File: config.mk
export PLATFORM = asap7
export DESIGN_NAME = hub75_bcm_driver
export DESIGN_NICKNAME = d
export VERILOG_FILES = /design/src/rtl/hub75_bcm_driver.sv
export SDC_FILE = /design/constraint.sdc
export NUM_CORES = 1
export LEC_CHECK = 0
export ABC_AREA = 1
export BUFFER_PORTS_ARGS = -buffer_cell BUFx2_ASAP7_75t_R
export CAP_MARGIN = 25
export CORE_MARGIN = 1
export CORE_UTILIZATION = 53
export CORNER = BC
export DETAILED_ROUTE_END_ITERATION = 8
export MAX_ROUTING_LAYER = M5
export PLACE_DENSITY_LB_ADDON = 0.25
export SETUP_SLACK_MARGIN = 2.0
export SLEW_MARGIN = 20
export SYNTH_ARGS = -nofsm -noshare
export SYNTH_HDL_FRONTEND = slang
export SYNTH_SLANG_ARGS = --single-unit
File: constraint.sdc
# times in ps, capacitances in fF
create_clock -name CLK_I -period 270 [get_ports CLK_I]
set_clock_uncertainty 10 [all_clocks]
set_input_delay 0 -clock CLK_I [delete_from_list [all_inputs] [get_ports CLK_I]]
set_output_delay 0 -clock CLK_I [all_outputs]
set_load 5 [all_outputs]
File: src/rtl/hub75_bcm_driver.sv
// hub75_bcm_driver: two-bank HUB75 panel driver that streams pixel words from a
// synchronous framebuffer and drives binary-code-modulated output enable per bit-plane.
module hub75_bcm_driver #(
    parameter int COLS     = 32,
    parameter int ROW_BITS = 4,
    parameter int DEPTH    = 4,
    parameter int PRESCALE = 1,
    parameter int BASE_OE  = 8
) (
    input  logic                                CLK_I,
    input  logic                                RST_I,
    input  logic                                EN_I,
    output logic                                PIX_RD,
    output logic [ROW_BITS+$clog2(COLS)-1:0]    PIX_ADDR,
    input  logic [6*DEPTH-1:0]                  PIX_DATA,
    output logic                                R0,
    output logic                                G0,
    output logic                                B0,
    output logic                                R1,
    output logic                                G1,
    output logic                                B1,
    output logic [ROW_BITS-1:0]                 ADDR,
    output logic                                CLK_O,
    output logic                                LATCH,
    output logic                                OE,
    output logic                                FRAME_DONE
);
    localparam int CB      = $clog2(COLS);
    localparam int PW      = (DEPTH > 1) ? $clog2(DEPTH) : 1;
    localparam int SLOT    = 2 * PRESCALE;
    localparam int OE_MAX  = BASE_OE << (DEPTH - 1);
    localparam int CNT_MAX = (OE_MAX > SLOT) ? OE_MAX : SLOT;
    localparam int CW      = $clog2(CNT_MAX + 1);

    typedef enum logic [2:0] {
        S_IDLE    = 3'd0,
        S_FETCH   = 3'd1,
        S_SHIFT   = 3'd2,
        S_BLANK   = 3'd3,
        S_LATCH   = 3'd4,
        S_DISPLAY = 3'd5
    } state_t;

    state_t                r_state, w_state_nxt;
    logic [CW-1:0]         r_cnt, w_cnt_nxt;
    logic [CB-1:0]         r_col, w_col_nxt;
    logic [ROW_BITS-1:0]   r_row, w_row_nxt;
    logic [PW-1:0]         r_plane, w_plane_nxt;
    logic                  w_wrap;
    logic [CW-1:0]         w_oe_last;
    logic [5:0]            w_bit;
    logic                  w_load;
    logic                  w_pix_rd_d;
    logic [ROW_BITS+CB-1:0] w_pix_addr_d;
    logic                  w_clk_d;
    logic                  w_latch_d;
    logic                  w_oe_d;
    logic [ROW_BITS-1:0]   w_addr_d;
    logic [5:0]            w_rgb_d;

    // Bit [plane] of each colour field, ordered {B1,G1,R1,B0,G0,R0}
    for (genvar f = 0; f < 6; f++) begin : g_field
        logic [DEPTH-1:0] w_field;
        assign w_field  = PIX_DATA[f*DEPTH +: DEPTH] >> r_plane;
        assign w_bit[f] = w_field[0];
    end

    assign w_oe_last = (CW'(BASE_OE) << r_plane) - CW'(1);

    // State register and sequencing counters
    always_ff @(posedge CLK_I or posedge RST_I) begin
        if (RST_I) begin
            r_state <= S_IDLE;
            r_cnt   <= '0;
            r_col   <= '0;
            r_row   <= '0;
            r_plane <= '0;
        end else begin
            r_state <= w_state_nxt;
            r_cnt   <= w_cnt_nxt;
            r_col   <= w_col_nxt;
            r_row   <= w_row_nxt;
            r_plane <= w_plane_nxt;
        end
    end

    // Next-state and counter advancement
    always_comb begin
        w_state_nxt = r_state;
        w_cnt_nxt   = r_cnt;
        w_col_nxt   = r_col;
        w_row_nxt   = r_row;
        w_plane_nxt = r_plane;
        w_wrap      = 1'b0;
        case (r_state)
            S_IDLE: begin
                if (EN_I) begin
                    w_state_nxt = S_FETCH;
                    w_cnt_nxt   = '0;
                    w_col_nxt   = '0;
                    w_row_nxt   = '0;
                    w_plane_nxt = '0;
                end else begin
                    w_state_nxt = S_IDLE;
                end
            end
            S_FETCH: begin
                if (r_cnt == CW'(1)) begin
                    w_state_nxt = S_SHIFT;
                    w_cnt_nxt   = '0;
                    w_col_nxt   = '0;
                end else begin
                    w_cnt_nxt = r_cnt + CW'(1);
                end
            end
            S_SHIFT: begin
                if (r_cnt == CW'(SLOT - 1)) begin
                    w_cnt_nxt = '0;
                    if (r_col == CB'(COLS - 1)) begin
                        w_state_nxt = S_BLANK;
                    end else begin
                        w_col_nxt = r_col + CB'(1);
                    end
                end else begin
                    w_cnt_nxt = r_cnt + CW'(1);
                end
            end
            S_BLANK: begin
                if (r_cnt == CW'(PRESCALE - 1)) begin
                    w_state_nxt = S_LATCH;
                    w_cnt_nxt   = '0;
                end else begin
                    w_cnt_nxt = r_cnt + CW'(1);
                end
            end
            S_LATCH: begin
                if (r_cnt == CW'(PRESCALE - 1)) begin
                    w_state_nxt = S_DISPLAY;
                    w_cnt_nxt   = '0;
                end else begin
                    w_cnt_nxt = r_cnt + CW'(1);
                end
            end
            S_DISPLAY: begin
                if (r_cnt == w_oe_last) begin
                    w_cnt_nxt = '0;
                    if (r_plane != PW'(DEPTH - 1)) begin
                        w_plane_nxt = r_plane + PW'(1);
                        w_state_nxt = S_FETCH;
                    end else begin
                        w_plane_nxt = '0;
                        w_row_nxt   = r_row + ROW_BITS'(1);
                        if (&r_row) begin
                            w_wrap      = 1'b1;
                            w_state_nxt = EN_I ? S_FETCH : S_IDLE;
                        end else begin
                            w_state_nxt = S_FETCH;
                        end
                    end
                end else begin
                    w_cnt_nxt = r_cnt + CW'(1);
                end
            end
            default: begin
                w_state_nxt = S_IDLE;
                w_cnt_nxt   = '0;
            end
        endcase
    end

    // Output values for the upcoming cycle, derived from the next state
    always_comb begin
        w_load = ((r_state == S_FETCH) && (r_cnt == CW'(1))) ||
                 ((r_state == S_SHIFT) && (r_cnt == CW'(SLOT - 1)) && (r_col != CB'(COLS - 1)));
        w_pix_rd_d = ((w_state_nxt == S_FETCH) && (w_cnt_nxt == '0)) ||
                     ((w_state_nxt == S_SHIFT) && (w_cnt_nxt == '0) && (w_col_nxt != CB'(COLS - 1)));
        w_clk_d   = (w_state_nxt == S_SHIFT) && (w_cnt_nxt >= CW'(PRESCALE));
        w_latch_d = (w_state_nxt == S_LATCH);
        w_oe_d    = (w_state_nxt != S_DISPLAY);
        if ((w_state_nxt == S_FETCH) && (w_cnt_nxt == '0)) begin
            w_pix_addr_d = {w_row_nxt, CB'(0)};
        end else if (w_pix_rd_d) begin
            w_pix_addr_d = {w_row_nxt, w_col_nxt + CB'(1)};
        end else if (w_state_nxt == S_IDLE) begin
            w_pix_addr_d = '0;
        end else begin
            w_pix_addr_d = PIX_ADDR;
        end
        // The panel row only moves once the previous row's last plane has been shown
        if ((r_state == S_SHIFT) && (w_state_nxt == S_BLANK) && (r_plane == '0)) begin
            w_addr_d = r_row;
        end else begin
            w_addr_d = ADDR;
        end
        if (w_load) begin
            w_rgb_d = w_bit;
        end else if (w_state_nxt == S_IDLE) begin
            w_rgb_d = '0;
        end else begin
            w_rgb_d = {B1, G1, R1, B0, G0, R0};
        end
    end

    // Registered panel and framebuffer outputs
    always_ff @(posedge CLK_I or posedge RST_I) begin
        if (RST_I) begin
            PIX_RD     <= 1'b0;
            PIX_ADDR   <= '0;
            CLK_O      <= 1'b0;
            LATCH      <= 1'b0;
            OE         <= 1'b1;
            ADDR       <= '0;
            FRAME_DONE <= 1'b0;
            {B1, G1, R1, B0, G0, R0} <= 6'b000000;
        end else begin
            PIX_RD     <= w_pix_rd_d;
            PIX_ADDR   <= w_pix_addr_d;
            CLK_O      <= w_clk_d;
            LATCH      <= w_latch_d;
            OE         <= w_oe_d;
            ADDR       <= w_addr_d;
            FRAME_DONE <= w_wrap;
            {B1, G1, R1, B0, G0, R0} <= w_rgb_d;
        end
    end

endmodule

File: asap7_excerpts/config.mk
# Excerpt of asap7/config.mk
# The design's config.mk overrides what is set with ?=.
export DONT_USE_CELLS          = *x1p*_ASAP7* *xp*_ASAP7*
export DONT_USE_CELLS          += SDF* ICG*
export IO_PLACER_H             ?= M4
export IO_PLACER_V             ?= M5
export PLACE_DENSITY ?= 0.60
export MIN_ROUTING_LAYER       ?= M2
export MIN_CLK_ROUTING_LAYER   ?= M4
export MAX_ROUTING_LAYER       ?= M7
File: asap7_excerpts/tech.lef
# Excerpt of asap7/lef/asap7_tech_1x_201209.lef
LAYER M1
  TYPE ROUTING ;
  DIRECTION VERTICAL ;
  PITCH 0.036 ;
  WIDTH 0.018 ;
END M1
LAYER M2
  TYPE ROUTING ;
  DIRECTION HORIZONTAL ;
  WIDTH 0.018 ;
  PITCH 0.045 0.036 ;
END M2
LAYER M3
  TYPE ROUTING ;
  DIRECTION VERTICAL ;
  PITCH 0.036 ;
  WIDTH 0.018 ;
END M3
LAYER M4
  TYPE ROUTING ;
  DIRECTION HORIZONTAL ;
  PITCH 0.048 ;
  WIDTH 0.024 ;
END M4
LAYER M5
  TYPE ROUTING ;
  DIRECTION VERTICAL ;
  PITCH 0.048 ;
  WIDTH 0.024 ;
END M5
LAYER M6
  TYPE ROUTING ;
  DIRECTION HORIZONTAL ;
  PITCH 0.064 ;
  WIDTH 0.032 ;
END M6
LAYER M7
  TYPE ROUTING ;
  DIRECTION VERTICAL ;
  PITCH 0.064 ;
  WIDTH 0.032 ;
  TYPE ROUTING ;
  DIRECTION VERTICAL ;
END M7
# Excerpt of asap7/lef/asap7sc7p5t_28_R_1x_220121a.lef
SITE asap7sc7p5t
  CLASS CORE ;
  SIZE 0.054 BY 0.270 ;
END asap7sc7p5t
File: asap7_excerpts/setRC.tcl
# Excerpt of asap7/setRC.tcl
# kohm/um and fF/um, for estimates until the routed wires are extracted.
set_layer_rc -layer M2 -resistance 4.62311E-02 -capacitance 1.84542E-01
set_layer_rc -layer M3 -resistance 3.63251E-02 -capacitance 1.53955E-01
set_layer_rc -layer M4 -resistance 2.03083E-02 -capacitance 1.89434E-01
set_layer_rc -layer M5 -resistance 1.93005E-02 -capacitance 1.71593E-01
set_layer_rc -layer M6 -resistance 1.18619E-02 -capacitance 1.76146E-01
set_layer_rc -layer M7 -resistance 1.25311E-02 -capacitance 1.47030E-01
set_wire_rc -signal -resistance 3.23151E-02 -capacitance 1.73323E-01
set_wire_rc -clock -resistance 5.13971E-02 -capacitance 1.44549E-01
File: asap7_excerpts/cells.lib
/* An excerpt, not the whole library; the values are those that the flow read. Cells: for some kinds
   of gate, the type with the most total area after synthesis. It also covers part of the worst
   setup path after layout. Some of that path's arcs have their delay table, with only the index
   points near the path's slews and loads. All files have the units and conditions of the first.
   Everything else is left out. */
/* asap7/lib/NLDM/asap7sc7p5t_INVBUF_RVT_FF_nldm_220122.lib.gz */
library (asap7sc7p5t_INVBUF_RVT_FF_nldm_211120) {
  delay_model : table_lookup;
  capacitive_load_unit (1,ff);
  leakage_power_unit : "1pW";
  time_unit : "1ps";
  voltage_unit : "1V";
  input_threshold_pct_fall : 50;
  input_threshold_pct_rise : 50;
  nom_temperature : 0;
  nom_voltage : 0.77;
  output_threshold_pct_fall : 50;
  output_threshold_pct_rise : 50;
  slew_lower_threshold_pct_fall : 10;
  slew_lower_threshold_pct_rise : 10;
  slew_upper_threshold_pct_fall : 90;
  slew_upper_threshold_pct_rise : 90;
  operating_conditions (PVT_0P77V_0C) {
    process : 1;
    temperature : 0;
    voltage : 0.77;
  }
  lu_table_template (delay_template_7x7_x1) {
    variable_1 : input_net_transition;
    variable_2 : total_output_net_capacitance;
  }
  cell (BUFx3_ASAP7_75t_R) {
    area : 0.08748;
    pin (Y) {
      direction : output;
      function : "A";
      max_capacitance : 92.16;
      timing () {
        related_pin : "A";
        timing_sense : positive_unate;
        timing_type : combinational;
        cell_fall (delay_template_7x7_x1) {
          index_1 ("10, 20");
          index_2 ("1.44, 2.88");
          values ( \
            "13.7892, 15.4008", \
            "16.8735, 18.4813" \
          );
        }
      }
    }
    pin (A) {
      direction : input;
      capacitance : 0.693513;
    }
  }
  cell (INVx1_ASAP7_75t_R) {
    area : 0.04374;
    leakage_power () {
      value : 32.6162;
    }
    pin (Y) {
      direction : output;
      function : "!A";
      max_capacitance : 46.08;
      timing () {
        related_pin : "A";
        timing_sense : negative_unate;
        timing_type : combinational;
        cell_rise (delay_template_7x7_x1) {
          index_1 ("10, 20, 40");
          index_2 ("0.72, 1.44, 2.88");
          values ( \
            "6.61307, 8.77241, 12.5882", \
            "8.68634, 11.5546, 16.0743", \
            "11.5826, 15.3862, 21.4407" \
          );
        }
      }
    }
    pin (A) {
      direction : input;
      capacitance : 0.683716;
    }
  }
}
/* asap7/lib/NLDM/asap7sc7p5t_OA_RVT_FF_nldm_211120.lib.gz */
library (asap7sc7p5t_OA_RVT_FF_nldm_211120) {
  lu_table_template (delay_template_7x7_x1) {
    variable_1 : input_net_transition;
    variable_2 : total_output_net_capacitance;
  }
  cell (OAI21x1_ASAP7_75t_R) {
    area : 0.11664;
    leakage_power () {
      value : 91.5746;
    }
    pin (Y) {
      direction : output;
      function : "(!A1 * !A2) + (!B)";
      max_capacitance : 46.08;
      timing () {
        related_pin : "A1";
        timing_sense : negative_unate;
        timing_type : combinational;
        cell_rise (delay_template_7x7_x1) {
          index_1 ("10, 20, 40");
          index_2 ("0.72, 1.44, 2.88");
          values ( \
            "9.12952, 11.0154, 14.7337", \
            "11.6419, 13.9745, 17.9575", \
            "15.0582, 18.0923, 23.2044" \
          );
        }
      }
    }
    pin (A1) {
      direction : input;
      capacitance : 1.23921;
    }
    pin (A2) {
      direction : input;
      capacitance : 1.07892;
    }
    pin (B) {
      direction : input;
      capacitance : 1.37889;
    }
  }
}
/* asap7/lib/NLDM/asap7sc7p5t_SIMPLE_RVT_FF_nldm_211120.lib.gz */
library (asap7sc7p5t_SIMPLE_RVT_FF_nldm_250407) {
  lu_table_template (delay_template_7x7) {
    variable_1 : input_net_transition;
    variable_2 : total_output_net_capacitance;
  }
  cell (NAND2x1_ASAP7_75t_R) {
    area : 0.08748;
    cell_leakage_power : 73.0228;
    leakage_power () {
      value : 73.0228;
    }
    pin (Y) {
      direction : output;
      function : "(!A) + (!B)";
      max_capacitance : 46.08;
    }
    pin (A) {
      direction : input;
      capacitance : 1.07898;
    }
    pin (B) {
      direction : input;
      capacitance : 1.08055;
    }
  }
  cell (NAND3x1_ASAP7_75t_R) {
    area : 0.16038;
    pin (Y) {
      direction : output;
      function : "(!A) + (!B) + (!C)";
      max_capacitance : 46.08;
      timing () {
        related_pin : "A";
        timing_sense : negative_unate;
        timing_type : combinational;
        cell_rise (delay_template_7x7) {
          index_1 ("5, 10, 20");
          index_2 ("1.44, 2.88, 5.76");
          values ( \
            "9.28674, 13.3664, 21.1675", \
            "10.8343, 14.9172, 22.7867", \
            "13.8669, 18.2093, 26.0992" \
          );
        }
      }
    }
    pin (A) {
      direction : input;
      capacitance : 1.42068;
    }
    pin (B) {
      direction : input;
      capacitance : 1.38196;
    }
    pin (C) {
      direction : input;
      capacitance : 1.33341;
    }
  }
  cell (NOR2x1_ASAP7_75t_R) {
    area : 0.08748;
    cell_leakage_power : 45.8729;
    leakage_power () {
      value : 45.8729;
    }
    pin (Y) {
      direction : output;
      function : "(!A * !B)";
      max_capacitance : 46.08;
    }
    pin (A) {
      direction : input;
      capacitance : 1.08944;
    }
    pin (B) {
      direction : input;
      capacitance : 1.10419;
    }
  }
  cell (NOR3x1_ASAP7_75t_R) {
    area : 0.16038;
    pin (Y) {
      direction : output;
      function : "(!A * !B * !C)";
      max_capacitance : 46.08;
      timing () {
        related_pin : "C";
        timing_sense : negative_unate;
        timing_type : combinational;
        cell_fall (delay_template_7x7) {
          index_1 ("20, 40, 80");
          index_2 ("1.44, 2.88");
          values ( \
            "15.9371, 19.5794", \
            "20.7894, 25.2913", \
            "27.4813, 33.2726" \
          );
        }
      }
    }
    pin (A) {
      direction : input;
      capacitance : 1.43523;
    }
    pin (B) {
      direction : input;
      capacitance : 1.39649;
    }
    pin (C) {
      direction : input;
      capacitance : 1.3572;
    }
  }
}
/* asap7/lib/NLDM/asap7sc7p5t_SEQ_RVT_FF_nldm_220123.lib */
library (asap7sc7p5t_SEQ_RVT_FF_nldm_220123) {
  lu_table_template (delay_template_7x7) {
    variable_1 : input_net_transition;
    variable_2 : total_output_net_capacitance;
  }
  cell (DFFASRHQNx1_ASAP7_75t_R) {
    area : 0.37908;
    leakage_power () {
      value : 190.671;
    }
    pin (QN) {
      direction : output;
      function : "IQN";
      max_capacitance : 46.08;
      timing () {
        related_pin : "CLK";
        timing_sense : non_unate;
        timing_type : rising_edge;
        cell_rise (delay_template_7x7) {
          index_1 ("10, 20, 40, 80");
          index_2 ("2.88, 5.76, 11.52");
          values ( \
            "47.8334, 57.5094, 74.0094", \
            "50.5411, 60.2201, 76.7139", \
            "54.4694, 64.1477, 80.6348", \
            "59.6159, 69.2883, 85.7843" \
          );
        }
      }
    }
    pin (CLK) {
      direction : input;
      capacitance : 0.503152;
    }
    pin (D) {
      direction : input;
      capacitance : 0.623429;
    }
    pin (RESETN) {
      direction : input;
      capacitance : 0.802909;
    }
    pin (SETN) {
      direction : input;
      capacitance : 1.16446;
    }
    ff (IQN,IQNN) {
      clear : "!SETN";
      clocked_on : "CLK";
      next_state : "!D";
      preset : "!RESETN";
    }
  }
}
# Use of the excerpt's cells after synthesis
# cell_type n total_area_um2
set synth_cell_usage {}
lappend synth_cell_usage {DFFASRHQNx1 45 17.059}
lappend synth_cell_usage {NAND2x1 54 4.724}
lappend synth_cell_usage {OAI21x1 36 4.199}
lappend synth_cell_usage {NOR2x1 42 3.674}
lappend synth_cell_usage {INVx1 72 3.149}
lappend synth_cell_usage {NAND3x1 14 2.245}
lappend synth_cell_usage {NOR3x1 2 0.321}
lappend synth_cell_usage {BUFx3 1 0.087}
lappend synth_cell_usage {{other types (26)} 121 14.332}
lappend synth_cell_usage {total 387 49.791}

# Slew, load and delay along the final worst setup path
# Extracted parasitics: loads include the wires, and delays are computed at the effective capacitance, not at the whole load.
dict set report layout_launch {
  kind {register to register}
  launch_clock_arrival_ps 41.4
}
# cell_type arc edge_in_out input_wire_delay_ps input_slew_ps load_fF arc_delay_ps
set layout_arcs {}
lappend layout_arcs {DFFASRHQNx1 CLK->QN rise->rise 0.0 33.8 4.03 57.0}
lappend layout_arcs {BUFx3 A->Y rise->rise 0.3 35.1 4.14 21.4}
lappend layout_arcs {NOR2x1 B->Y rise->fall 0.4 12.6 1.30 9.2}
lappend layout_arcs {OAI21x1 A1->Y fall->rise 0.1 11.8 1.25 11.0}
lappend layout_arcs {NOR2x1 B->Y rise->fall 0.1 13.9 2.35 12.2}
lappend layout_arcs {BUFx3 A->Y fall->fall 0.3 17.2 1.69 16.2}
lappend layout_arcs {NAND3x1 A->Y fall->rise 0.2 6.6 2.70 13.2}
lappend layout_arcs {NOR2x1 B->Y rise->fall 0.4 26.9 2.06 14.4}
lappend layout_arcs {AOI21x1 A2->Y fall->rise 0.2 20.5 2.59 16.0}
lappend layout_arcs {NOR3x1 C->Y rise->fall 0.3 21.7 2.40 18.8}
lappend layout_arcs {INVx1 A->Y fall->rise 0.2 22.2 1.88 13.3}
lappend layout_arcs {NOR2x1 A->Y rise->fall 0.1 17.0 1.43 12.1}
lappend layout_arcs {AOI21x1 A2->Y fall->rise 0.2 13.5 4.52 19.2}
lappend layout_arcs {NAND2x2 A->Y rise->fall 0.2 32.2 6.46 14.7}
lappend layout_arcs {OAI21x1 A1->Y fall->rise 1.5 22.1 0.74 12.0}
dict set report layout_capture {
  arrival_ps 306.7
  t_required_ps 288.7
  path_slack_ps -18.0
}

==> impl_metrics.csv <==
group,metric,value,unit
yosys,ys_seq_area_frac,0.3426,
drt,wl,1086,um
floorplanning,die_w,11.69,um
layout,layout-drive-gt1-share,0.4274,
floorplanning,die_area,136.7,um^2
power,internal_power,0.2236,mW
drt,wl_m4,80,um
run,max_cap_viol_count,0,
placement,post-dp-hpwl,814.1,um
cts,cts.htree.levels,2,
power,comb_power_share,0.135,
sta,fin_setup_tns,-165.3,ps
yosys,synth_area_per_cell,0.1287,um^2
sta,min_period,288.0,ps
floorplanning,die_y,11.69,um
drt,routed-via-count,4018,
yosys,yosysWarnings,1,
global_route,grt_max_degree,46,
sta,tightest_slew,118.5,ps
drt,dr_wl_m3,600,um
cts,clock-sinks,45,
drt,drt-m2-wl,390,um
critical_path,worst-endpoint-required,289,ps
critical_path,cp-end-kind,"flop",
cts,cts_made_buffers,5,
layout,final_core_util,0.7619,
power,power_leakage,49.15,nW
yosys,synth_cell_types,34,
cts,cts_root_buf,"BUFx2",
min_path,min_path_type,"in2async",
floorplanning,coreArea,91.34,um^2
yosys,synth_seq_cells,45,
yosys,synth_area,49.79,um^2
floorplanning,ioPinCount,51,
sta,setup_viol,15,
power,power_density,4861,nW/um^2
sta,drv_slew,0,
placement,place_congestion,0.6558,
floorplanning,initial_core_util,0.5451,
sta,period_share,1.066,
critical_path,cp-start-kind,"flop",
critical_path,arrival,307,ps
critical_path,path_max_fanout,5,
placement,post_dp_cell_area,63.18,um^2
layout,stdcell_area,69.59,um^2
drt,viasPerCell,5.823,
drt,first_pass_iters,4,
layout,syn_to_final_growth,39.76,%
power,p_total,0.3382,mW
power,switching_share,0.3388,
critical_path,crit_type,"reg2reg",
drt,drt_iter0_markers,47,
global_route,grt_usage,0.1305,
layout,n_antenna_cell,0,
drt,drc,0,
sta,fmax,3473,MHz
sta,fin_ws,-17.95,ps
floorplanning,fp-row-count,35,
layout,nNetsFinal,646,
power,power_frac_seq,0.494,
drt,ant_nets,0,
sta,rsz0062_at_grt,"true",
run_status,violations,"setup timing",
global_route,grt_pass1_vias,3887,
power,ir_drop,2177,uV
global_route,grt_overflow,0,
run_status,run_status,"complete, but fails checks",
cts,cts_tree,"built",
placement,io_buffer_count,50,
sta,hold_viol,0,
cts,clockBufferDepth,2,
power,p_clk_frac,0.371,
yosys,synthCells,387,
power,power.switching,0.1146,mW
cts,insertion_delay,43,ps
drt,wire_per_inst,1.574,um
cts,cts.reportedPaths.clkPinSlew,34,ps
sta,relSlewSlack,0.6296,
global_route,grt_pass1_wl,1792,um
==> synth_stat cells <==
cell type,count,area [um^2]
AND2x2,6,0.5249
AND3x1,8,0.6998
AND3x2,1,0.1021
AO21x1,8,0.6998
AO221x1,3,0.4374
AO22x1,9,1.181
AO32x1,3,0.3499
AOI21x1,14,1.633
AOI22x1,2,0.2916
BUFx2,4,0.2916
BUFx3,1,0.08748
BUFx4f,4,0.4666
BUFx6f,5,0.7290
DFFASRHQNx1,45,17.06
INVx1,72,3.149
INVx2,5,0.2916
INVx3,2,0.1458
INVx4,3,0.2624
NAND2x1,54,4.724
NAND2x2,10,1.458
NAND3x1,14,2.245
NAND3x2,2,0.5832
NOR2x1,42,3.674
NOR2x2,9,1.312
NOR3x1,2,0.3208
OA21x2,7,0.7144
OAI21x1,36,4.199
OAI22x1,1,0.1458
OR2x2,1,0.08748
OR3x1,2,0.1750
OR4x1,1,0.1021
TIEHIx1,1,0.04374
XNOR2x2,1,0.1604
XOR2x2,9,1.443
==> per-stage QoR <==
stage               hold slack (ps)  worst slack [ps]  std cells
floorplan                     6.961            -16.81        431
global placement              19.75            -12.02        613
detailed placement            19.93            -15.34        613
CTS                          0.6657            -17.45        679
global route                  5.194            -27.19        690
finish                        4.581            -17.95        690
==> kinds of logic (layout without fill, tap and decap cells) <==
family          count (synthesis)  in the layout  share of synthesized area
xor+xnor                       10             10                    0.03221
buf+inv                        96            284                     0.1089
simple gates                  152            153                     0.3215
flops                          45             45                     0.3426
other cells                     1             45                  0.0008785
compound gates                 83             83                     0.1939
==> state kept, by name, summed over array words and instances (netlist names) <==
| name | cells |
|---|---|
| PIX_ADDR | 9 |
| r_col | 5 |
| r_cnt | 7 |
| CLK_O | 1 |
| FRAME_DONE | 1 |
| G0 | 1 |
| ADDR | 4 |
| PIX_RD | 1 |
| G1 | 1 |
| r_plane | 2 |
| OE | 1 |
| r_state | 3 |
| B0 | 1 |
| B1 | 1 |
| R1 | 1 |
| r_row | 4 |
| LATCH | 1 |
| R0 | 1 |
==> final cells by class <==
class | instances | area (um^2)
Multi-Input combinational cell | 246 | 27.66
Fill cell | 475 | 21.75
Sequential cell | 45 | 17.06
Timing Repair Buffer | 194 | 16.37
Inverter | 82 | 3.878
Tap cell | 70 | 2.041
Tie cell | 45 | 1.968
Clock buffer | 6 | 0.4374
Clock inverter | 2 | 0.1750
==> power groups by stage <==
stage	clock network, mW	logic (mW)	registers, mW
after global placement	0	0.0303	0.172
after floorplan	0	0.0183	0.172
after CTS	0.128	0.0444	0.167
after global routing	0.135	0.0481	0.167
after detailed placement	0	0.0309	0.172
final	0.125	0.0457	0.167
==> placed cells by master, fill, tap and decap left out, drive strengths merged <==
cell	instances
NOR3	2
NAND3	16
BUF	200
AOI21	14
AO21	8
AOI22	2
TIEHI	45
NOR2	51
INV	84
AO221	3
AND2	6
OAI21	36
OAI22	1
NAND2	65
AO32	3
XOR2	9
DFFASRHQN	45
AND3	9
AO22	9
OR3	2
OR4	1
OA21	7
XNOR2	1
OR2	1
==> worst max-delay path, cell delays in order (launching register included) <==
cell	delay (ps)
DFFASRHQNx1	57
BUFx3	21
NOR2x1	9
OAI21x1	11
NOR2x1	12
BUFx3	16
NAND3x1	13
NOR2x1	14
AOI21x1	16
NOR3x1	19
INVx1	13
NOR2x1	12
AOI21x1	19
NAND2x2	15
OAI21x1	12
==> layer usage <==
layer	up-vias	part of all wire	global-route usage
M1	1619	-	-
M2	2204	0.36	0.2141
M3	174	0.55	0.2351
M4	21	0.074	0.01646
M5	0	0.014	0.01369
M6	0	0	-
M7	-	0	-
==> worst paths after layout <==
| kind | start | to | slack (ps) | depth (start not counted) |
|---|---|---|---|---|
| min in group CLK_I | EN_I | r_row[0] | 5 | 5 |
| max reg2reg | r_cnt[4] | PIX_ADDR[3] | -18 | 14 |
| min reg2reg | R0 | R0 | 29 | 1 |
| max in group asynchronous | RST_I | OE | 190 | 6 |
| max | r_cnt[4] | PIX_ADDR[3] | -18 | 14 |
| min | RST_I | G1 | 5 | 6 |
==> what timing repair did <==
item | CTS | global route
hold buffers | 46 | 1
pin swaps | 12 | 18
endpoints found under the setup margin | 15 | 17
setup buffers | 11 | 10
cloned | 1 | 0
hold endpoints to repair | 63 | 2
resized for setup | 6 | 2
Note: power is estimated with default switching activity, not from simulation.
